This design was run with a modified .lib file in place of the original IHP SG13G2 PDK's. Gate delays, capacitances and power were changed (see the excerpt below), so these are not the results of the original IHP SG13G2. The PDK's .lef, .gds and wire RC files are unchanged.

==> config.mk <==
export PLATFORM = ihp-sg13g2
export DESIGN_NAME = resource_arbiter
export DESIGN_NICKNAME = d
export VERILOG_FILES = /design/src/rtl/resource_arbiter.sv
export SDC_FILE = /design/constraint.sdc
export NUM_CORES = 1
export LEC_CHECK = 0
export ABC_AREA = 1
export CELL_PAD_IN_SITES_DETAIL_PLACEMENT = 1
export CELL_PAD_IN_SITES_GLOBAL_PLACEMENT = 2
export CORE_MARGIN = 22
export CORE_UTILIZATION = 25
export CTS_BUF_LIST = sg13g2_buf_16
export DETAILED_ROUTE_END_ITERATION = 6
export DONT_BUFFER_PORTS = 1
export GPL_TIMING_DRIVEN = 1
export LIB_FILES = /design/modified/sg13g2_stdcell_typ_1p20V_25C.lib
export PLACE_DENSITY_LB_ADDON = 0.05
export SYNTH_ARGS = -nofsm -noshare
export SYNTH_HDL_FRONTEND = slang
export SYNTH_SLANG_ARGS = --single-unit
==> constraint.sdc <==
create_clock -name clk -period 0.88 [get_ports clk]
set_input_delay 0.088 -clock clk [delete_from_list [all_inputs] [get_ports clk]]
set_output_delay 0.088 -clock clk [all_outputs]
set_load 0.01 [all_outputs]
==> src/rtl/resource_arbiter.sv <==
`default_nettype none
//============================================================================
// Module   : resource_arbiter
// Two-lane arbiter for a fixed-latency shared resource, with hold-limited
// rotation and per-lane flush of in-flight responses.
// Revision : 1.0
//============================================================================
module resource_arbiter #(
    parameter int MAX_HOLD = 4,
    parameter int LATENCY  = 2
) (
    input  logic        clk,
    input  logic        reset,
    input  logic        req0,
    input  logic        req1,
    input  logic [31:0] data0,
    input  logic [31:0] data1,
    input  logic        flush0,
    input  logic        flush1,
    output logic        grant0,
    output logic        grant1,
    output logic        res_valid,
    output logic [31:0] res_data,
    input  logic [31:0] res_result,
    output logic [31:0] rsp_data,
    output logic        rsp_valid0,
    output logic        rsp_valid1
);

    localparam int                    c_hold_w   = $clog2(MAX_HOLD) + 1;
    localparam logic [c_hold_w-1:0]   c_hold_max = c_hold_w'(MAX_HOLD - 1);
    localparam logic [c_hold_w-1:0]   c_hold_one = c_hold_w'(1);

    typedef enum logic [1:0] {
        S_IDLE   = 2'd0,
        S_GRANT0 = 2'd1,
        S_GRANT1 = 2'd2
    } state_t;

    state_t                state_q, state_d;
    logic [c_hold_w-1:0]   hold_cnt_q, hold_cnt_d;
    logic                  last_q, last_d;
    logic [LATENCY-1:0]    tag_vld_q, tag_vld_d;
    logic [LATENCY-1:0]    tag_id_q, tag_id_d;

    logic w_eff_req0, w_eff_req1;
    logic w_issue0, w_issue1;
    logic w_out_vld, w_out_id;

    // A request flushed in the same cycle does not compete for the resource.
    assign w_eff_req0 = req0 & ~flush0;
    assign w_eff_req1 = req1 & ~flush1;

    assign grant0 = (state_q == S_GRANT0);
    assign grant1 = (state_q == S_GRANT1);

    assign w_issue0  = grant0 & w_eff_req0;
    assign w_issue1  = grant1 & w_eff_req1;
    assign res_valid = w_issue0 | w_issue1;
    assign res_data  = w_issue0 ? data0 : (w_issue1 ? data1 : 32'd0);

    always_comb begin
        state_d    = state_q;
        hold_cnt_d = hold_cnt_q;
        last_d     = last_q;
        case (state_q)
            S_IDLE: begin
                if (w_eff_req0 && w_eff_req1) state_d = last_q ? S_GRANT0 : S_GRANT1;
                else if (w_eff_req0)          state_d = S_GRANT0;
                else if (w_eff_req1)          state_d = S_GRANT1;
            end
            S_GRANT0: begin
                if (!w_eff_req0)                              state_d = w_eff_req1 ? S_GRANT1 : S_IDLE;
                else if (hold_cnt_q == c_hold_max && w_eff_req1) state_d = S_GRANT1;
                else if (hold_cnt_q != c_hold_max)            hold_cnt_d = hold_cnt_q + c_hold_one;
            end
            S_GRANT1: begin
                if (!w_eff_req1)                              state_d = w_eff_req0 ? S_GRANT0 : S_IDLE;
                else if (hold_cnt_q == c_hold_max && w_eff_req0) state_d = S_GRANT0;
                else if (hold_cnt_q != c_hold_max)            hold_cnt_d = hold_cnt_q + c_hold_one;
            end
            default: state_d = S_IDLE;
        endcase
        // Every fresh grant restarts the hold window and records the owner.
        if (state_d != state_q && state_d == S_GRANT0) begin
            hold_cnt_d = '0;
            last_d     = 1'b0;
        end else if (state_d != state_q && state_d == S_GRANT1) begin
            hold_cnt_d = '0;
            last_d     = 1'b1;
        end
    end

    // Tag pipeline mirrors the resource latency; a lane flush kills its own
    // entries wherever they sit, including the one leaving the last stage.
    always_comb begin
        tag_vld_d    = '0;
        tag_id_d     = '0;
        tag_vld_d[0] = res_valid;
        tag_id_d[0]  = w_issue1;
        for (int i = 1; i < LATENCY; i++) begin
            tag_vld_d[i] = tag_vld_q[i-1] & ~(tag_id_q[i-1] ? flush1 : flush0);
            tag_id_d[i]  = tag_id_q[i-1];
        end
    end

    assign w_out_vld  = tag_vld_q[LATENCY-1];
    assign w_out_id   = tag_id_q[LATENCY-1];
    assign rsp_valid0 = w_out_vld & ~w_out_id & ~flush0;
    assign rsp_valid1 = w_out_vld &  w_out_id & ~flush1;
    assign rsp_data   = (rsp_valid0 | rsp_valid1) ? res_result : 32'd0;

    always_ff @(posedge clk or posedge reset) begin
        if (reset) begin
            state_q    <= S_IDLE;
            hold_cnt_q <= '0;
            last_q     <= 1'b1;
            tag_vld_q  <= '0;
            tag_id_q   <= '0;
        end else begin
            state_q    <= state_d;
            hold_cnt_q <= hold_cnt_d;
            last_q     <= last_d;
            tag_vld_q  <= tag_vld_d;
            tag_id_q   <= tag_id_d;
        end
    end

endmodule
`default_nettype wire
==> ihp-sg13g2_excerpts/config.mk <==
# From ihp-sg13g2/config.mk (excerpt)
# The design's config.mk overrides what is set with ?=.
export DONT_USE_CELLS += \
sg13g2_lgcp_1 \
sg13g2_sighold \
sg13g2_slgcp_1 \
sg13g2_dfrbp_2
export CORE_MARGIN ?= 17.5
export PLACE_DENSITY ?= 0.65
export MIN_ROUTING_LAYER    ?= Metal2
export MAX_ROUTING_LAYER    ?= Metal5
==> ihp-sg13g2_excerpts/tech.lef <==
# From ihp-sg13g2/lef/sg13g2_tech.lef (excerpt)
LAYER Metal1
  TYPE ROUTING ;
  DIRECTION HORIZONTAL ;
  PITCH 0.42 ;
  WIDTH 0.16 ;
END Metal1
LAYER Metal2
  TYPE ROUTING ;
  DIRECTION VERTICAL ;
  PITCH 0.48 ;
  WIDTH 0.20 ;
END Metal2
LAYER Metal3
  TYPE ROUTING ;
  DIRECTION HORIZONTAL ;
  PITCH 0.42 ;
  WIDTH 0.20 ;
END Metal3
LAYER Metal4
  TYPE ROUTING ;
  DIRECTION VERTICAL ;
  PITCH 0.48 ;
  WIDTH 0.20 ;
END Metal4
LAYER Metal5
  TYPE ROUTING ;
  DIRECTION HORIZONTAL ;
  PITCH 0.42 ;
  WIDTH 0.20 ;
END Metal5
# From ihp-sg13g2/lef/sg13g2_stdcell.lef (excerpt)
SITE CoreSite
  CLASS CORE ;
  SIZE 0.48 BY 3.78 ;
END CoreSite
==> ihp-sg13g2_excerpts/setRC.tcl <==
# From ihp-sg13g2/setRC.tcl (excerpt)
# kohm/um and pF/um, for estimates until the routed wires are extracted.
set_layer_rc -layer Metal2 -resistance 2.53519E-03 -capacitance 1.69121E-04
set_layer_rc -layer Metal3 -resistance 1.54329E-03 -capacitance 1.82832E-04
set_layer_rc -layer Metal4 -resistance 6.31424E-04 -capacitance 1.66454E-04
set_layer_rc -layer Metal5 -resistance 6.84051E-04 -capacitance 8.57431E-05
set_wire_rc -signal -resistance 2.07259E-03 -capacitance 1.73072E-04
set_wire_rc -clock -resistance 2.48603E-03 -capacitance 1.44812E-04
==> ihp-sg13g2_excerpts/modified/cells.lib <==
/* modified .lib (not the original values) */
/* An excerpt, not the whole library; the values are the modified ones that the flow read. It holds,
   for a selection of cell families, the type with the most total area after synthesis of the first
   run. Some cells of the worst setup path after synthesis of the first run are included. Delay
   tables are given for some arcs of that path, cut to the rows and columns near its slews and
   loads. Further tables are examples, with their first few index points only. Other cells,
   attributes and tables are omitted. */
/* /design/modified/sg13g2_stdcell_typ_1p20V_25C.lib (modified) */
library (sg13g2_stdcell_typ_1p20V_25C) {
  delay_model : table_lookup;
  capacitive_load_unit (1,pf);
  leakage_power_unit : "1pW";
  time_unit : "1ns";
  voltage_unit : "1V";
  input_threshold_pct_fall : 50;
  input_threshold_pct_rise : 50;
  nom_voltage : 1.2;
  output_threshold_pct_fall : 50;
  output_threshold_pct_rise : 50;
  slew_lower_threshold_pct_fall : 20;
  slew_lower_threshold_pct_rise : 20;
  slew_upper_threshold_pct_fall : 80;
  slew_upper_threshold_pct_rise : 80;
  power_lut_template (POWER_7x7ds1) {
    variable_1 : input_transition_time;
    variable_2 : total_output_net_capacitance;
  }
  lu_table_template (TIMING_DELAY_7x7ds1) {
    variable_1 : input_net_transition;
    variable_2 : total_output_net_capacitance;
  }
  power_lut_template (passive_POWER_7x1ds1) {
    variable_1 : input_transition_time;
  }
  cell (sg13g2_a21oi_1) {
    area : 9.072;
    cell_leakage_power : 43.5013;
    pin (Y) {
      direction : "output";
      function : "!((A1*A2)+B1)";
      max_capacitance : 0.3;
      timing () {
        related_pin : "A1";
        timing_sense : negative_unate;
        timing_type : combinational;
        cell_rise (TIMING_DELAY_7x7ds1) {
          index_1 ("0.0186, 0.0966");
          index_2 ("0.001, 0.0234, 0.039");
          values ( \
            "0.0309607, 0.117944, 0.177366", \
            "0.0479475, 0.139367, 0.199069" \
          );
        }
      }
    }
    pin (A1) {
      direction : "input";
      capacitance : 0.00328517;
      rise_capacitance : 0.00325465;
      fall_capacitance : 0.00331569;
    }
    pin (A2) {
      direction : "input";
      capacitance : 0.00332394;
      rise_capacitance : 0.00337444;
      fall_capacitance : 0.00327344;
    }
    pin (B1) {
      direction : "input";
      capacitance : 0.00313734;
      rise_capacitance : 0.00321419;
      fall_capacitance : 0.00306049;
    }
  }
  cell (sg13g2_and3_1) {
    area : 12.7008;
    cell_leakage_power : 90.9304;
    pin (X) {
      direction : "output";
      function : "(A*B*C)";
      max_capacitance : 0.3;
      timing () {
        related_pin : "A";
        timing_sense : positive_unate;
        timing_type : combinational;
        cell_rise (TIMING_DELAY_7x7ds1) {
          index_1 ("0.0186, 0.0966");
          index_2 ("0.001, 0.0234");
          values ( \
            "0.0890014, 0.163853", \
            "0.120483, 0.19584" \
          );
        }
      }
    }
    pin (A) {
      direction : "input";
      capacitance : 0.00278929;
      rise_capacitance : 0.00278146;
      fall_capacitance : 0.00279711;
    }
    pin (B) {
      direction : "input";
      capacitance : 0.00276585;
      rise_capacitance : 0.00281218;
      fall_capacitance : 0.00271952;
    }
    pin (C) {
      direction : "input";
      capacitance : 0.00277473;
      rise_capacitance : 0.00283427;
      fall_capacitance : 0.00271519;
    }
  }
  cell (sg13g2_buf_4) {
    area : 14.5152;
    cell_leakage_power : 212.533;
    pin (X) {
      direction : "output";
      function : "A";
      max_capacitance : 1.2;
      timing () {
        related_pin : "A";
        timing_sense : positive_unate;
        timing_type : combinational;
        cell_fall (TIMING_DELAY_7x7ds1) {
          index_1 ("0.0186, 0.0966");
          index_2 ("0.001, 0.0936, 0.156");
          values ( \
            "0.0636935, 0.129179, 0.1653", \
            "0.101842, 0.168356, 0.204637" \
          );
        }
      }
    }
    pin (A) {
      direction : "input";
      capacitance : 0.00388726;
      rise_capacitance : 0.00405216;
      fall_capacitance : 0.00372237;
    }
  }
  cell (sg13g2_dfrbpq_1) {
    area : 48.9888;
    cell_leakage_power : 285.889;
    pin (Q) {
      direction : "output";
      function : "IQ";
      max_capacitance : 0.3;
      timing () {
        related_pin : "CLK";
        timing_sense : non_unate;
        timing_type : rising_edge;
        cell_rise (TIMING_DELAY_7x7ds1) {
          index_1 ("0.0186, 0.0966, 0.174");
          index_2 ("0.001, 0.0234");
          values ( \
            "0.164128, 0.232634", \
            "0.203577, 0.272687", \
            "0.23053, 0.299513" \
          );
        }
      }
    }
    pin (CLK) {
      direction : "input";
      capacitance : 0.00213265;
      rise_capacitance : 0.0022864;
      fall_capacitance : 0.00195328;
      internal_power () {
        rise_power (passive_POWER_7x1ds1) {
          index_1 ("0.0186, 0.0966, 0.174");
          values ( \
            "0.0145818, 0.0140719, 0.0141067" \
          );
        }
      }
    }
    pin (D) {
      direction : "input";
      capacitance : 0.00109311;
      rise_capacitance : 0.00108534;
      fall_capacitance : 0.00110088;
    }
    pin (RESET_B) {
      direction : "input";
      capacitance : 0.00391673;
      rise_capacitance : 0.00392437;
      fall_capacitance : 0.00391035;
    }
    ff (IQ,IQN) {
      clear : "RESET_B'";
      clocked_on : "CLK";
      next_state : "D";
    }
  }
  cell (sg13g2_inv_1) {
    area : 5.4432;
    cell_leakage_power : 28.3514;
    pin (Y) {
      direction : "output";
      function : "!(A)";
      max_capacitance : 0.3;
    }
    pin (A) {
      direction : "input";
      capacitance : 0.00321154;
      rise_capacitance : 0.0032695;
      fall_capacitance : 0.0031536;
    }
  }
  cell (sg13g2_inv_2) {
    area : 7.2576;
    pin (Y) {
      direction : "output";
      function : "!(A)";
      max_capacitance : 0.6;
      timing () {
        related_pin : "A";
        timing_sense : negative_unate;
        timing_type : combinational;
        cell_fall (TIMING_DELAY_7x7ds1) {
          index_1 ("0.0186, 0.0966, 0.174");
          index_2 ("0.001, 0.0468");
          values ( \
            "0.0195522, 0.0809836", \
            "0.0386665, 0.132491", \
            "0.0485473, 0.170845" \
          );
        }
      }
    }
    pin (A) {
      direction : "input";
      capacitance : 0.00635587;
      rise_capacitance : 0.00646957;
      fall_capacitance : 0.00624215;
    }
  }
  cell (sg13g2_nand2_1) {
    area : 7.2576;
    cell_leakage_power : 28.436;
    pin (Y) {
      direction : "output";
      function : "!(A*B)";
      max_capacitance : 0.3;
    }
    pin (A) {
      direction : "input";
      capacitance : 0.00245304;
      rise_capacitance : 0.00248849;
      fall_capacitance : 0.00241759;
    }
    pin (B) {
      direction : "input";
      capacitance : 0.0025314;
      rise_capacitance : 0.00263163;
      fall_capacitance : 0.00243117;
    }
  }
  cell (sg13g2_nand2_2) {
    area : 10.8864;
    pin (Y) {
      direction : "output";
      function : "!(A*B)";
      max_capacitance : 0.6;
      timing () {
        related_pin : "B";
        timing_sense : negative_unate;
        timing_type : combinational;
        cell_fall (TIMING_DELAY_7x7ds1) {
          index_1 ("0.0186, 0.0966");
          index_2 ("0.001, 0.0468, 0.078");
          values ( \
            "0.0338752, 0.134517, 0.201674", \
            "0.0579291, 0.171855, 0.239735" \
          );
        }
      }
    }
    pin (A) {
      direction : "input";
      capacitance : 0.00475288;
      rise_capacitance : 0.00483159;
      fall_capacitance : 0.00467418;
    }
    pin (B) {
      direction : "input";
      capacitance : 0.00485616;
      rise_capacitance : 0.00505946;
      fall_capacitance : 0.00465286;
    }
  }
  cell (sg13g2_nor2_2) {
    area : 10.8864;
    pin (Y) {
      direction : "output";
      function : "!(A+B)";
      max_capacitance : 0.3;
      timing () {
        related_pin : "A";
        timing_sense : negative_unate;
        timing_type : combinational;
        cell_rise (TIMING_DELAY_7x7ds1) {
          index_1 ("0.0186, 0.0966, 0.174");
          index_2 ("0.001, 0.0234, 0.039");
          values ( \
            "0.0279702, 0.0754041, 0.107608", \
            "0.044537, 0.0971976, 0.129966", \
            "0.0529592, 0.114118, 0.148798" \
          );
        }
      }
    }
    pin (A) {
      direction : "input";
      capacitance : 0.00626759;
      rise_capacitance : 0.00621821;
      fall_capacitance : 0.00631696;
    }
    pin (B) {
      direction : "input";
      capacitance : 0.00605267;
      rise_capacitance : 0.00621121;
      fall_capacitance : 0.00589411;
    }
  }
  cell (sg13g2_nor2b_1) {
    area : 9.072;
    cell_leakage_power : 82.0625;
    pin (Y) {
      direction : "output";
      function : "!(A+!B_N)";
      max_capacitance : 0.3;
      internal_power () {
        related_pin : "B_N";
        rise_power (POWER_7x7ds1) {
          index_1 ("0.0186, 0.0966, 0.174");
          index_2 ("0.001, 0.0234, 0.039");
          values ( \
            "0.00475877, 0.00494119, 0.00492816", \
            "0.0046501, 0.0048836, 0.00498578", \
            "0.00461373, 0.0048282, 0.00483564" \
          );
        }
      }
    }
    pin (A) {
      direction : "input";
      capacitance : 0.00315736;
      rise_capacitance : 0.00323717;
      fall_capacitance : 0.00307755;
    }
    pin (B_N) {
      direction : "input";
      capacitance : 0.0024472;
      rise_capacitance : 0.00247982;
      fall_capacitance : 0.0024146;
    }
  }
  cell (sg13g2_o21ai_1) {
    area : 9.072;
    cell_leakage_power : 78.5168;
    pin (Y) {
      direction : "output";
      function : "!((A1+A2)*B1)";
      max_capacitance : 0.3;
      timing () {
        related_pin : "A1";
        timing_sense : negative_unate;
        timing_type : combinational;
        cell_rise (TIMING_DELAY_7x7ds1) {
          index_1 ("0.0186, 0.0966");
          index_2 ("0.001, 0.0234");
          values ( \
            "0.0481259, 0.161011", \
            "0.0686508, 0.184343" \
          );
        }
      }
      internal_power () {
        related_pin : "B1";
        rise_power (POWER_7x7ds1) {
          index_1 ("0.0186, 0.0966, 0.174");
          index_2 ("0.001, 0.0234, 0.039");
          values ( \
            "0.00176066, 0.00229458, 0.00228666", \
            "0.00160122, 0.0020492, 0.00208971", \
            "0.00175537, 0.00189881, 0.00204057" \
          );
        }
      }
    }
    pin (A1) {
      direction : "input";
      capacitance : 0.00370871;
      rise_capacitance : 0.0038106;
      fall_capacitance : 0.00360681;
    }
    pin (A2) {
      direction : "input";
      capacitance : 0.00367466;
      rise_capacitance : 0.00388029;
      fall_capacitance : 0.00346903;
    }
    pin (B1) {
      direction : "input";
      capacitance : 0.00353059;
      rise_capacitance : 0.00362958;
      fall_capacitance : 0.0034316;
    }
  }
  cell (sg13g2_or2_2) {
    area : 10.8864;
    cell_leakage_power : 107.596;
    pin (X) {
      direction : "output";
      function : "(A+B)";
      max_capacitance : 0.6;
      timing () {
        related_pin : "A";
        timing_sense : positive_unate;
        timing_type : combinational;
        cell_rise (TIMING_DELAY_7x7ds1) {
          index_1 ("0.0186, 0.0966");
          index_2 ("0.001, 0.0468");
          values ( \
            "0.0486015, 0.100877", \
            "0.0789291, 0.131765" \
          );
        }
      }
    }
    pin (A) {
      direction : "input";
      capacitance : 0.00206312;
      rise_capacitance : 0.00205327;
      fall_capacitance : 0.00207297;
    }
    pin (B) {
      direction : "input";
      capacitance : 0.00191825;
      rise_capacitance : 0.00196227;
      fall_capacitance : 0.00187422;
    }
  }
}
# results with the modified .lib
* Use of the excerpt's cells after synthesis of the first run
Cells by type:
- dfrbpq_1 | count 10, area of all instances 489.9 µm²
- o21ai_1 | count 37, area of all instances 335.7 µm²
- nor2b_1 | count 35, area of all instances 317.5 µm²
- nand2_1 | count 35, area of all instances 254.0 µm²
- inv_1 | count 45, area of all instances 244.9 µm²
- buf_4 | count 4, area of all instances 58.1 µm²
- a21oi_1 | count 5, area of all instances 45.4 µm²
- nand2_2 | count 3, area of all instances 32.7 µm²
- nor2_2 | count 3, area of all instances 32.7 µm²
- inv_2 | count 2, area of all instances 14.5 µm²
- and3_1 | count 1, area of all instances 12.7 µm²
- or2_2 | count 1, area of all instances 10.9 µm²
- other types (9) | count 25, area of all instances 252.2 µm²
- all cells | count 206, area of all instances 2101.0 µm²

* Slew, load and delay along the worst setup path after synthesis of the first run
No wires, ideal clock.
Start of the path: path type register to register, clock arrival at the launching flip-flop 0.0000 ns
Arcs:
- dfrbpq_1 | timing arc CLK -> Q, edge in and out rise -> rise, input slew 0.0000 ns, fanout 4, load capacitance 0.0191 pF, arc delay 0.2100 ns, output arrival 0.2100 ns
- inv_2 | timing arc A -> Y, edge in and out rise -> fall, input slew 0.0911 ns, fanout 1, load capacitance 0.0059 pF, arc delay 0.0471 ns, output arrival 0.2571 ns
- nor2_2 | timing arc B -> Y, edge in and out fall -> rise, input slew 0.0314 ns, fanout 4, load capacitance 0.0218 pF, arc delay 0.0708 ns, output arrival 0.3279 ns
- nand2_2 | timing arc B -> Y, edge in and out rise -> fall, input slew 0.0766 ns, fanout 1, load capacitance 0.0037 pF, arc delay 0.0583 ns, output arrival 0.3862 ns
- buf_4 | timing arc A -> X, edge in and out fall -> fall, input slew 0.0316 ns, fanout 8, load capacitance 0.0266 pF, arc delay 0.0882 ns, output arrival 0.4744 ns
- nor3_2 | timing arc C -> Y, edge in and out fall -> rise, input slew 0.0361 ns, fanout 1, load capacitance 0.0020 pF, arc delay 0.0400 ns, output arrival 0.5144 ns
- or2_2 | timing arc A -> X, edge in and out rise -> rise, input slew 0.0385 ns, fanout 1, load capacitance 0.0091 pF, arc delay 0.0657 ns, output arrival 0.5801 ns
- buf_8 | timing arc A -> X, edge in and out rise -> rise, input slew 0.0245 ns, fanout 5, load capacitance 0.0178 pF, arc delay 0.0666 ns, output arrival 0.6467 ns
- nor2b_2 | timing arc A -> Y, edge in and out rise -> fall, input slew 0.0232 ns, fanout 1, load capacitance 0.0063 pF, arc delay 0.0198 ns, output arrival 0.6665 ns
- nor2_2 | timing arc A -> Y, edge in and out fall -> rise, input slew 0.0200 ns, fanout 1, load capacitance 0.0033 pF, arc delay 0.0331 ns, output arrival 0.6996 ns
- inv_1 | timing arc A -> Y, edge in and out rise -> fall, input slew 0.0269 ns, fanout 1, load capacitance 0.0011 pF, arc delay 0.0251 ns, output arrival 0.7248 ns
At the end point: arrival time 0.7248 ns, required time 0.7587 ns, setup slack 0.0340 ns

# results with the modified .lib
==> results of run 1 <==
-- worst paths after layout --
check / startpoint / slack (ns) / to
setup / recovery: state_q[0]$_DFF_PP0_ / -0.08 / res_data[26]
max in group asynchronous: reset / 0.46 / tag_vld_q[0]$_DFF_PP0_
hold reg to reg: tag_id_q[0]$_DFF_PP0_ / 0.22 / tag_id_q[1]$_DFF_PP0_
hold / removal: flush0 / 0.03 / tag_vld_q[1]$_DFF_PP0_
setup reg to reg: state_q[0]$_DFF_PP0_ / -0.07 / hold_cnt_q[1]$_DFFE_PP0P_
min in group asynchronous: reset / 0.26 / state_q[0]$_DFF_PP0_
-- power by group through the flow --
stage          Combinational (mW)  Sequential [mW]  Clock (mW)
2_1_floorplan               0.293            0.953           0
3_3_place_gp                0.402            0.958           0
3_5_place_dp                0.404            0.959           0
4_1_cts                     0.462            0.957       0.516
5_1_grt                     0.594            0.962       0.536
6_report                    0.550            0.958       0.514
-- repair_timing --
| item | CTS | global route |
|---|---|---|
| endpoints found under the setup margin | 54 | 69 |
| resized for setup | 38 | 56 |
| setup buffers | 17 | 16 |
| pin swaps | 7 | 9 |
-- area by class of cell --
type | count | area, sq um | area share, %
Inverter | 47 | 266.7 | 7.844
Clock buffer | 3 | 136.1 | 4.002
Sequential cell | 10 | 495.3 | 14.57
Multi-Input combinational cell | 138 | 1439 | 42.32
Timing Repair Buffer | 60 | 1063 | 31.27
-- placed cells by master (no fill, tap or decap), drive strengths merged --
| master | n |
|---|---|
| a21oi | 5 |
| a22oi | 1 |
| and3 | 1 |
| buf | 63 |
| dfrbpq | 10 |
| inv | 47 |
| nand2 | 38 |
| nand2b | 1 |
| nand3 | 1 |
| nor2 | 8 |
| nor2b | 38 |
| nor3 | 7 |
| o21ai | 37 |
| or2 | 1 |
-- Yosys cell counts (2+ instances only) --
master	number	area share [%]
nand2_1	35	12
dfrbpq_1	10	23
a21oi_1	5	2.2
nor2_1	5	1.7
inv_1	45	12
nor2_2	3	1.6
buf_2	6	2.6
buf_4	4	2.8
inv_2	2	0.69
nand2_2	3	1.6
o21ai_1	37	16
nor2b_2	3	1.8
nor3_1	6	2.6
nor2b_1	35	15
-- cells by family (layout without fill, tap and decap cells) --
| logic type | count (synthesis) | in the layout | share of synthesized area [%] |
|---|---|---|---|
| buffers and inverters | 58 | 110 | 18.83 |
| AO/OA/AOI/OAI | 43 | 43 | 18.65 |
| flip-flops | 10 | 10 | 23.32 |
| AND/OR/NAND/NOR | 95 | 95 | 39.21 |
-- state kept, by name (all words and copies together), names as in the netlist --
register and cells:
tag_vld_q 2, state_q 2, tag_id_q 2, hold_cnt_q 3
last_q 1
-- worst max-delay path, delay by kind of cell (launching register included) --
| family | cells | cell delay, ns |
|---|---|---|
| AO/OA/AOI/OAI | 1 | 0.06 |
| AND/OR/NAND/NOR | 3 | 0.18 |
| flip-flops | 1 | 0.20 |
| buffers and inverters | 4 | 0.31 |
-- metal layers --
metal	vias to the layer above	track usage, %	share of wire [%]
Metal2	627	16.96	61
Metal3	12	8.532	38
Metal4	0	0.2381	1.5
Metal1	735	-	-
Metal5	-	0	0
==> summary.md, run 1 <==
| Metric | Value |
|---|---|
| Count of nets after finishing | `approximately 360` |
| Number of core rows | `24` |
| Post-placement worst setup slack | `-0.06801 ns` |
| Highest fanout seen on the critical path | `8` |
| Violation count after the first detailed-routing iteration | `57` |
| Setup violators final | `56` |
| Initial Utilization | `25.39%` |
| CTS tree | `done` |
| Area added between synthesis and finish | `61.83%` |
| Predominant post-synthesis flop cell | `dfrbpq_1` |
| Hold Buf Count CTS | `0` |
| Number of warnings printed during yosys synthesis | `1` |
| Crit. End Element | `output port` |
| Largest buffer count on any clock path | `2` |
| Remaining routing DRC violations | `0` |
| Via count of the first global-routing pass | `about 1,500` |
| Failing checks | `setup timing` |
| Net switching power | `0.4366 mW` |
| Headroom to the max-slew limit | `92.55%` |
| Per-cell routed wire length | `roughly 35 um` |
| Antenna diodes | `0` |
| Relative contribution of sequential cells to total power | `47.4%` |
| Post-detailed-placement half-perimeter wirelength | `7637 um` |
| Cell area after placement | `~0.0024 sq mm` |
| DIE AREA | `0.01841 sq mm` |
| Cell count after synthesis | `206` |
| X dimension of the die | `135.7 um` |
| Worst-path cell with the longest stage delay | `dfrbpq_2` |
| I/O pin count | `171` |
| Switching fraction of total power | `21.59%` |
| Critical setup path kind | `reg -> out` |
| Die height | `135.7 um` |
| Type of element launching the critical path | `flop` |
| Total Routed Length | `9149 um` |
| Final standard cell utilization of the core | `41.10%` |
| Total design power | `2.022 mW` |
| First-pass iteration count of the detailed router | `4` |
| Placeable core region | `0.008274 sq mm` |
| Clock latency on the worst-skew pair | `0.12 ns` |
| Fraction of the cycle the final worst path needs | `109.6%` |
| Total length of routed Metal4 wires | `139 um` |
| TNS Setup | `-3.457 ns` |
| Count of state elements after synthesis | `10` |
| Slowest cell delay on critical path | `approximately 0.2 ns` |
| Worst path arrival time | `0.88 ns` |
| Detail-routed via count per cell | `roughly 5.3` |
| Final-layout worst hold slack | `0.02620 ns` |
| Library cells used by synthesis | `21` |
| GPL Wtd Cong | `0.6323` |
| Share of layout cells above drive strength 1 | `42.64%` |
| Tightest Hold Check Type | `in -> reg` |
| Maximum number of pins on one net before global-route repair | `9` |
| Time the final worst path needs with I/O delays and setup | `0.9647 ns` |
| First-pass GRT wire length | `11,810 um` |
| R2R cell count | `10` |
| Wire length on Metal3 | `3454 um` |
| Grt ovf | `0` |
| Final-report max-slew violation count | `0` |
| Clock Sinks | `10` |
| Total power per unit cell area | `594.7 mW/mm^2` |
| Average footprint of a synthesized cell | `around 10 sq um` |
| Worst IR drop on VDD | `4462 uV` |
| Metal2 routed wirelength after detailed routing | `roughly 5600 um` |
| Result of the run | `complete, but fails checks` |
| Number of antenna violations at the first check in global routing | `0` |
| Count of vias placed by the detailed router | `around 1,400` |
| Critical path data required time | `0.79 ns` |
| Number of max-fanout violations in the final report | `0` |
| Number of cells in the finished layout apart from fillers | `258` |
| Actual transition at the worst max-transition pin | `0.1869 ns` |
| Post-route antenna net violation count | `0` |
| Max Clock Freq | `1037 MHz` |
| Filler cell count | `just over 600` |
| Number of hold violations in the final report | `0` |
| Max-cap violations | `0` |
| Share of synthesized area occupied by flip-flops and latches | `between 20% and 30%` |
| Placed cell count | `223` |
| Net count after synthesis | `roughly 310` |
| Internal power of the cells | `1.585 mW` |
| Buffers added on ports | `0` |
| Relative contribution of the clock network to total power | `between 20% and 30%` |
| Largest clock skew in the final design | `between 0.002 and 0.0025 ns` |
| Cell depth of the worst hold path | `1` |
| TritonCTS Buffers | `3` |
| RSZ-0062 raised after global routing | `yes` |
| Fin worst setup slack | `-0.08465 ns` |
| Standby leakage power | `207.0 nW` |
| Finished layout cell area | `0.003400 sq mm` |
| Post-synth design cell area | `0.002101 sq mm` |
| Part of the power in combinational logic | `27.2%` |
| Cell at the root of the clock tree | `buf_16` |
| All-layer global routing usage | `6.142%` |
| List of cells traversed by the critical path | `buf_2 > nor2_2 > nand2_2 > inv_4 > buf_8 > buf_16 > nand2_1 > o21ai_1` |
| Tap Cells | `0` |
| Clock-pin slew reported for the worst setup and hold paths after clock tree synthesis | `about 0.020 ns` |
| Number of H-tree branching levels | `1` |
(Power assumes the default switching activity.)
==> run 2: changes to the inputs <==
Settings changed: ABC_AREA 1 to unset, CORE_UTILIZATION 25 to 27.
# results with the modified .lib
==> run 2 against run 1 <==
- the flow still finishes with violations (setup timing)
- clock skew fell by 0.0011 ns
- clock-buffer cell count did not move
- worst setup slack barely moved
- combinational power fell by 48%
- maximum frequency barely moved
- synthesized area rose by 2.0%
- flip-flop and latch count did not move
- routed wire length fell by 1.8%
- largest cell class unchanged
- highest routed layer unchanged
==> summary.md, run 2 <==
| Metric | Value |
|---|---|
| Commonest cells after routing, fill and taps aside | `a22oi_1 (35), nor2b_2 (30), buf_1 (28), inv_2 (27), inv_1 (14)` |
| Buffers added on ports | `0 (unchanged)` |
| Headroom to the max-slew limit | `91.13% (-1.4 points)` |
| Library cells used by synthesis | `24 (+14%)` |
| Total design power | `1.672 mW (-17%)` |
| Number of warnings printed during yosys synthesis | `1 (unchanged)` |
| Fin worst setup slack | `-0.08472 ns (-0.00007240 ns)` |
| Worst reg2reg path startpoint | `state_q[0]$_DFF_PP0_` |
| CTS tree | `done` |
| Initial Utilization | `27.76% (+2.4 points)` |
| First-pass iteration count of the detailed router | `4 (unchanged)` |
| Hold-critical path endpoint | `tag_vld_q[1]$_DFF_PP0_` |
| Count of nets after finishing | `317 (-12%)` |
| R2R cell count | `7 (-3)` |
| Post-detailed-placement half-perimeter wirelength | `7660 um (+0.31%)` |
| TNS Setup | `-2.075 ns (+1.383 ns)` |
| Largest cells by area after synthesis | `dfrbpq_1 (23%), a22oi_1 (18%), nor2b_1 (14%)` |
| Number of H-tree branching levels | `1 (unchanged)` |
| RSZ-0062 raised after global routing | `yes` |
| Share of synthesized area occupied by flip-flops and latches | `22.88% (-0.44 points)` |
| Cell area after placement | `0.002293 sq mm (-6.2%)` |
| Count of state elements after synthesis | `10 (unchanged)` |
| Count of vias placed by the detailed router | `1,264 (-8.0%)` |
| Critical path data required time | `0.79 ns (about the same)` |
| Final-report max-slew violation count | `0 (unchanged)` |
| Grt ovf | `0 (unchanged)` |
| First-pass GRT wire length | `11,640 um (-1.5%)` |
| Finished layout cell area | `0.002921 sq mm (-14%)` |
| Violation count after the first detailed-routing iteration | `119 (+110%)` |
| Number of core rows | `23 (-4.2%)` |
| DIE AREA | `0.01771 sq mm (-3.8%)` |
| Most common library cell in the layout ignoring fill and taps | `a22oi_1` |
| Standby leakage power | `203.0 nW (-1.9%)` |
| Clock Sinks | `10 (unchanged)` |
| Failing checks | `setup timing` |
| Fraction of the cycle the final worst path needs | `109.6% (about the same)` |
| Cell at the root of the clock tree | `buf_16` |
| Per-cell routed wire length | `42.18 um (+19%)` |
| Via count of the first global-routing pass | `1,285 (-12%)` |
| Slowest cell delay on critical path | `0.20 ns (about the same)` |
| Clock latency on the worst-skew pair | `0.12 ns (about the same)` |
| Maximum number of pins on one net before global-route repair | `9 (unchanged)` |
| Library cell appearing most often on the critical path | `buf_16` |
| Largest buffer count on any clock path | `2 (unchanged)` |
| Type of element launching the critical path | `flop` |
| Critical setup path kind | `reg -> out` |
| Average footprint of a synthesized cell | `12.53 sq um (+23%)` |
| Cell type with the highest aggregate area in the netlist | `dfrbpq_1` |
| All-layer global routing usage | `6.307% (+0.16 points)` |
| Most frequent cell after synthesis | `inv_1` |
| Tightest Hold Check Type | `in -> reg` |
| Antenna diodes | `0 (unchanged)` |
| Endpoint of the worst-slack reg-to-reg timing path | `hold_cnt_q[2]$_DFFE_PP0P_` |
| Actual transition at the worst max-transition pin | `0.2225 ns (+0.03564 ns)` |
| Number of hold violations in the final report | `0 (unchanged)` |
| Area taken by multi-input logic gates | `0.001199 sq mm (-17%)` |
| X dimension of the die | `133.1 um (-1.9%)` |
| Time the final worst path needs with I/O delays and setup | `0.9647 ns (+0.00007240 ns)` |
| Filler cell count | `565 (-7.4%)` |
| Placeable core region | `0.007720 sq mm (-6.7%)` |
| Post-route antenna net violation count | `0 (unchanged)` |
| GPL Wtd Cong | `0.6738 (+6.6%)` |
| Remaining routing DRC violations | `0 (unchanged)` |
| Post-synth top area share | `22.88% (-0.44 points)` |
| Number of max-fanout violations in the final report | `0 (unchanged)` |
| TritonCTS Buffers | `3 (unchanged)` |
| Register containing the most flip-flops in the final layout | `hold_cnt_q` |
| Total power per unit cell area | `572.5 mW/mm^2 (-3.7%)` |
| Tap Cells | `0 (unchanged)` |
| Setup violators final | `46 (-18%)` |
| Predominant post-synthesis flop cell | `dfrbpq_1` |
| Net count after synthesis | `273 (-11%)` |
| Cell count after synthesis | `171 (-17%)` |
| Crit. End Element | `output port` |
| Highest fanout seen on the critical path | `6 (-2)` |
| Share of layout cells above drive strength 1 | `43.19% (+0.56 points)` |
| Clock-pin slew reported for the worst setup and hold paths after clock tree synthesis | `0.02 ns (about the same)` |
| Largest clock skew in the final design | `0.0009621 ns (-0.001066 ns)` |
| Worst IR drop on VDD | `2714 uV (-39%)` |
| Result of the run | `complete, but fails checks` |
| Max-cap violations | `0 (unchanged)` |
| Area added between synthesis and finish | `36.32%` |
| Detail-routed via count per cell | `5.934 (+11%)` |
| Total Routed Length | `8985 um (-1.8%)` |
| Flip-flop count of the largest register, all copies and words added | `3 (unchanged)` |
| Worst path arrival time | `0.88 ns (about the same)` |
| Area taken by flip-flops and latches | `497.1 sq um (+0.37%)` |
| Max Clock Freq | `1037 MHz (about the same)` |
| List of cells traversed by the critical path | `and3_1 > nor2_2 > buf_8 > buf_16 > buf_16 > buf_1 > nor2b_2` |
| Commonest cells in the netlist | `inv_1 (41), a22oi_1 (35), nor2b_1 (34)` |
| I/O pin count | `171 (unchanged)` |
| Cell depth of the worst hold path | `3 (+2)` |
| Post-synth design cell area | `0.002143 sq mm (+2.0%)` |
| Flop2flop setup slack | `-0.05 ns (+0.02 ns)` |
| Min-Delay Startpoint | `flush0` |
| Worst-path cell with the longest stage delay | `dfrbpq_2` |
| Die height | `133.1 um (-1.9%)` |
| Number of antenna violations at the first check in global routing | `0 (unchanged)` |
[run 2: how the worst max path moves through the flow]
| stage | cells past startpoint | to | startpoint |
|---|---|---|---|
| after floorplan | 7 | res_data[10] | state_q[1]$_DFF_PP0_ |
| after global placement | 6 | hold_cnt_q[0]$_DFFE_PP0P_ | state_q[0]$_DFF_PP0_ |
| after detailed placement | 7 | res_data[3] | state_q[0]$_DFF_PP0_ |
| after CTS | 7 | res_data[3] | state_q[0]$_DFF_PP0_ |
| after global routing | 7 | rsp_data[24] | tag_id_q[1]$_DFF_PP0_ |
| final | 7 | rsp_data[24] | tag_id_q[1]$_DFF_PP0_ |
[run 2: report_power, final]
part	internal (mW)	switching, mW	total [mW]
clock	0.371	0.139	0.510
sequential	0.864	0.0117	0.876
combinational	0.152	0.134	0.287
[run 2: cell families (layout without fill, tap and decap cells)]
kind of cell	Yosys count	count (layout)	share of synthesized area, %
compound gates	47	47	23.49
flops	10	10	22.88
buf+inv	54	96	26.35
mux	1	1	0.8473
simple gates	59	59	26.43
[run 2: final cells by class]
class | instances | share of cell area, %
multi-input cells | 107 | 41.06
repair buffers | 52 | 27.95
flip-flops and latches | 10 | 17.02
inverters | 41 | 9.317
clock buffers | 3 | 4.658
[run 2: stage by stage]
step | hold WS (ns) | cells | setup slack (ns) | utilization [%]
final | 0.06029 | 213 | -0.08472 | 37.84
after global routing | 0.06199 | 213 | -0.1352 | 37.84
after CTS | 0.05250 | 205 | -0.08927 | 35.53
after detailed placement | 0.1913 | 190 | -0.07559 | 29.71
after global placement | 0.1856 | 190 | -0.03390 | 29.71
after floorplan | 0.1816 | 171 | 0.05426 | -
[run 2: timing repair]
item,CTS,global route
resized for setup,60,22
pin swaps,21,12
setup buffers,12,8
hold buffers,0,0
endpoints found under the setup margin,56,67
[run 2: critical path, delay by kind of cell, from the launching register on]
family | cells | cell delay (ns)
buffers and inverters | 4 | 0.31
AND/OR/NAND/NOR | 3 | 0.25
flip-flops | 1 | 0.20
[run 2: per-layer routing]
metal / wire length [um] / share of wire, % / track usage [%]
Metal2: 5449 / 61 / 17.88
Metal3: 3456 / 38 / 8.539
Metal4: 78 / 0.87 / 0
Metal5: 0 / 0 / 0
==> run 3: changes to the inputs <==
Settings changed: CELL_PAD_IN_SITES_DETAIL_PLACEMENT 1 to unset, CELL_PAD_IN_SITES_GLOBAL_PLACEMENT 2 to unset, CORE_UTILIZATION 27 to 45, RECOVER_POWER set to 25.
# results with the modified .lib
==> run 3 against run 2 <==
- the run still ends with setup timing unresolved
- cell count shrank 2.3%
- final area grew 0.62%
- power grew 0.53%
- combinational power grew 4%
- critical endpoint is now rsp_data[21]
==> summary.md, run 3 (synthesized netlist as in run 2, its figures left out) <==
| Metric | Value |
|---|---|
| Result of the run | `complete, but fails checks` |
| Failing checks | `setup timing` |
| Setup violators final | `51 (+11%)` |
| Post-placement worst setup slack | `-0.02975 ns (+0.04584 ns)` |
| Worst IR drop on VDD | `8736 uV (+220%)` |
| Cell class contributing the biggest share of worst-path delay | `buffers and inverters` |
| Crit. End Element | `output port` |
| Area added between synthesis and finish | `37.17%` |
| Global routing Metal3 resource utilization | `12.21% (+3.7 points)` |
| Filler cell count | `243 (-57%)` |
| Cell area after placement | `0.002261 sq mm (-1.4%)` |
| Placeable core region | `0.004670 sq mm (-40%)` |
| Register containing the most flip-flops in the final layout | `hold_cnt_q` |
| Maximum number of pins on one net before global-route repair | `9 (unchanged)` |
| Largest buffer count on any clock path | `2 (unchanged)` |
| Metal4 GRT Util | `0.1544% (+0.15 points)` |
| Finished layout cell area | `0.002939 sq mm (+0.62%)` |
| First-pass GRT wire length | `10,340 um (-11%)` |
| Number of hold violations in the final report | `0 (unchanged)` |
| Max-cap violations | `0 (unchanged)` |
| Cell at the root of the clock tree | `buf_16` |
| Tap Cells | `0 (unchanged)` |
| GPL Wtd Cong | `0.6668 (-1.0%)` |
| Final standard cell utilization of the core | `62.94% (+25 points)` |
| Largest clock skew in the final design | `0.0008840 ns (-0.00007819 ns)` |
| Highest fanout seen on the critical path | `8 (+2)` |
| Grt ovf | `0 (unchanged)` |
| Area taken by multi-input logic gates | `0.001221 sq mm (+1.8%)` |
| Time the final worst path needs with I/O delays and setup | `0.9858 ns (+0.02109 ns)` |
| List of cells traversed by the critical path | `buf_1 > nor3_2 > nor2_2 > buf_8 > buf_16 > buf_16 > buf_16 > nor2b_2` |
| Die height | `113.0 um (-15%)` |
| Clock-pin slew reported for the worst setup and hold paths after clock tree synthesis | `0.02 ns (about the same)` |
| Number of core rows | `18 (-22%)` |
| Fraction of the cycle the final worst path needs | `112.0% (+2.4 points)` |
| Violation count after the first detailed-routing iteration | `94 (-21%)` |
| Max Clock Freq | `1014 MHz (-2.1%)` |
| Library cell appearing most often on the critical path | `buf_16` |
| Remaining routing DRC violations | `0 (unchanged)` |
| Antenna diodes | `0 (unchanged)` |
| Total design power | `1.681 mW (+0.53%)` |
| Number of H-tree branching levels | `1 (unchanged)` |
| Detail-routed via count per cell | `6.380 (+7.5%)` |
| Count of vias placed by the detailed router | `1,327 (+5.0%)` |
| Layer carrying the most global-route usage | `Metal2` |
| Number of cells in the finished layout apart from fillers | `208 (-2.3%)` |
| All-layer global routing usage | `7.783% (+1.5 points)` |
| Per-cell routed wire length | `40.29 um (-4.5%)` |
| Initial Utilization | `45.88% (+18 points)` |
| Commonest cells after routing, fill and taps aside | `a22oi_1 (35), nor2b_2 (34), inv_2 (33), buf_1 (19), buf_8 (13)` |
| Tightest Hold Check Type | `in -> reg` |
| Worst path arrival time | `0.90 ns (+0.02 ns)` |
| Flip-flop count of the largest register, all copies and words added | `3 (unchanged)` |
| Final-layout worst hold slack | `0.06268 ns (+0.002387 ns)` |
| Fin worst setup slack | `-0.1058 ns (-0.02109 ns)` |
| Standby leakage power | `87.93 nW (-57%)` |
| Clock Sinks | `10 (unchanged)` |
| First-pass iteration count of the detailed router | `4 (unchanged)` |
| Headroom to the max-slew limit | `92.14% (+1.0 points)` |
| Slowest cell delay on critical path | `0.19 ns (about the same)` |
| X dimension of the die | `113.0 um (-15%)` |
| TNS Setup | `-2.870 ns (-0.7955 ns)` |
| Post-route antenna net violation count | `0 (unchanged)` |
| Type of element launching the critical path | `flop` |
| DIE AREA | `0.01277 sq mm (-28%)` |
| Share of layout cells above drive strength 1 | `51.92% (+8.7 points)` |
| Worst-path cell with the longest stage delay | `dfrbpq_2` |
| GR Metal2 Demand/Resource | `19.77% (+1.9 points)` |
| Clock latency on the worst-skew pair | `0.12 ns (about the same)` |
| Critical path data required time | `0.79 ns (about the same)` |
| Hold Buf Count CTS | `0 (unchanged)` |
| Critical path buffer and inverter count | `5 (+1)` |
| Buffers added on ports | `0 (unchanged)` |
| TritonCTS Buffers | `3 (unchanged)` |
| CTS tree | `done` |
| Total Routed Length | `8380 um (-6.7%)` |
| Via count of the first global-routing pass | `1,242 (-3.3%)` |
| Placed cell count | `185 (-2.6%)` |
| Number of max-fanout violations in the final report | `0 (unchanged)` |
| Final-report max-slew violation count | `0 (unchanged)` |
| Post-detailed-placement half-perimeter wirelength | `6884 um (-10%)` |
| Critical setup path kind | `reg -> out` |
| Area taken by flip-flops and latches | `495.3 sq um (-0.37%)` |
| RSZ-0062 raised after global routing | `yes` |
| I/O pin count | `171 (unchanged)` |
| Most common library cell in the layout ignoring fill and taps | `a22oi_1` |
| Total power per unit cell area | `571.9 mW/mm^2 (about the same)` |
| Count of nets after finishing | `312 (-1.6%)` |
| Actual transition at the worst max-transition pin | `0.1971 ns (-0.02538 ns)` |
| Number of antenna violations at the first check in global routing | `0 (unchanged)` |
| Flop2flop setup slack | `-0.01 ns (+0.04 ns)` |
## run 3: layout make-up
type | count | share of cell area, %
repair buffers | 47 | 27.16
flip-flops and latches | 10 | 16.85
multi-input cells | 107 | 41.54
clock buffers | 3 | 4.630
inverters | 41 | 9.815
## run 3: worst paths after layout
kind | from | end | cells after the start
setup / recovery | tag_id_q[1]$_DFF_PP0_ | rsp_data[21] | 8
hold / removal | flush0 | tag_vld_q[1]$_DFF_PP0_ | 3
setup reg to reg | hold_cnt_q[2]$_DFFE_PP0P_ | last_q$_DFFE_PP1P_ | 6
hold reg to reg | tag_id_q[0]$_DFF_PP0_ | tag_id_q[1]$_DFF_PP0_ | 0
max in group asynchronous | reset | state_q[1]$_DFF_PP0_ | 2
min in group asynchronous | reset | hold_cnt_q[2]$_DFFE_PP0P_ | 1
## run 3: what timing repair did
item,in CTS,in global routing
gates resized for setup,41,58
endpoints found under the setup margin,47,71
pin swaps,18,26
endpoints found under the hold margin,0,0
setup buffers,10,12
## run 3: metal layers
layer,wire (um),vias to the layer above,part of all wire [%]
Metal1,-,650,-
Metal3,3491,26,42
Metal4,149,0,1.8
Metal2,4740,651,57
Metal5,0,-,0
## run 3: power breakdown
group	total, mW	switching, mW	internal, mW
Sequential	0.874	0.0116	0.862
Combinational	0.299	0.136	0.163
Clock	0.508	0.137	0.371
## run 3: worst register-to-register path: cells and delay by family (launching register included)
family / cells / stage delay, ns
and+or+nand+nor: 2 / 0.27
DFF: 1 / 0.20
buffers and inverters: 2 / 0.22
AOI/OAI and AO/OA: 2 / 0.07
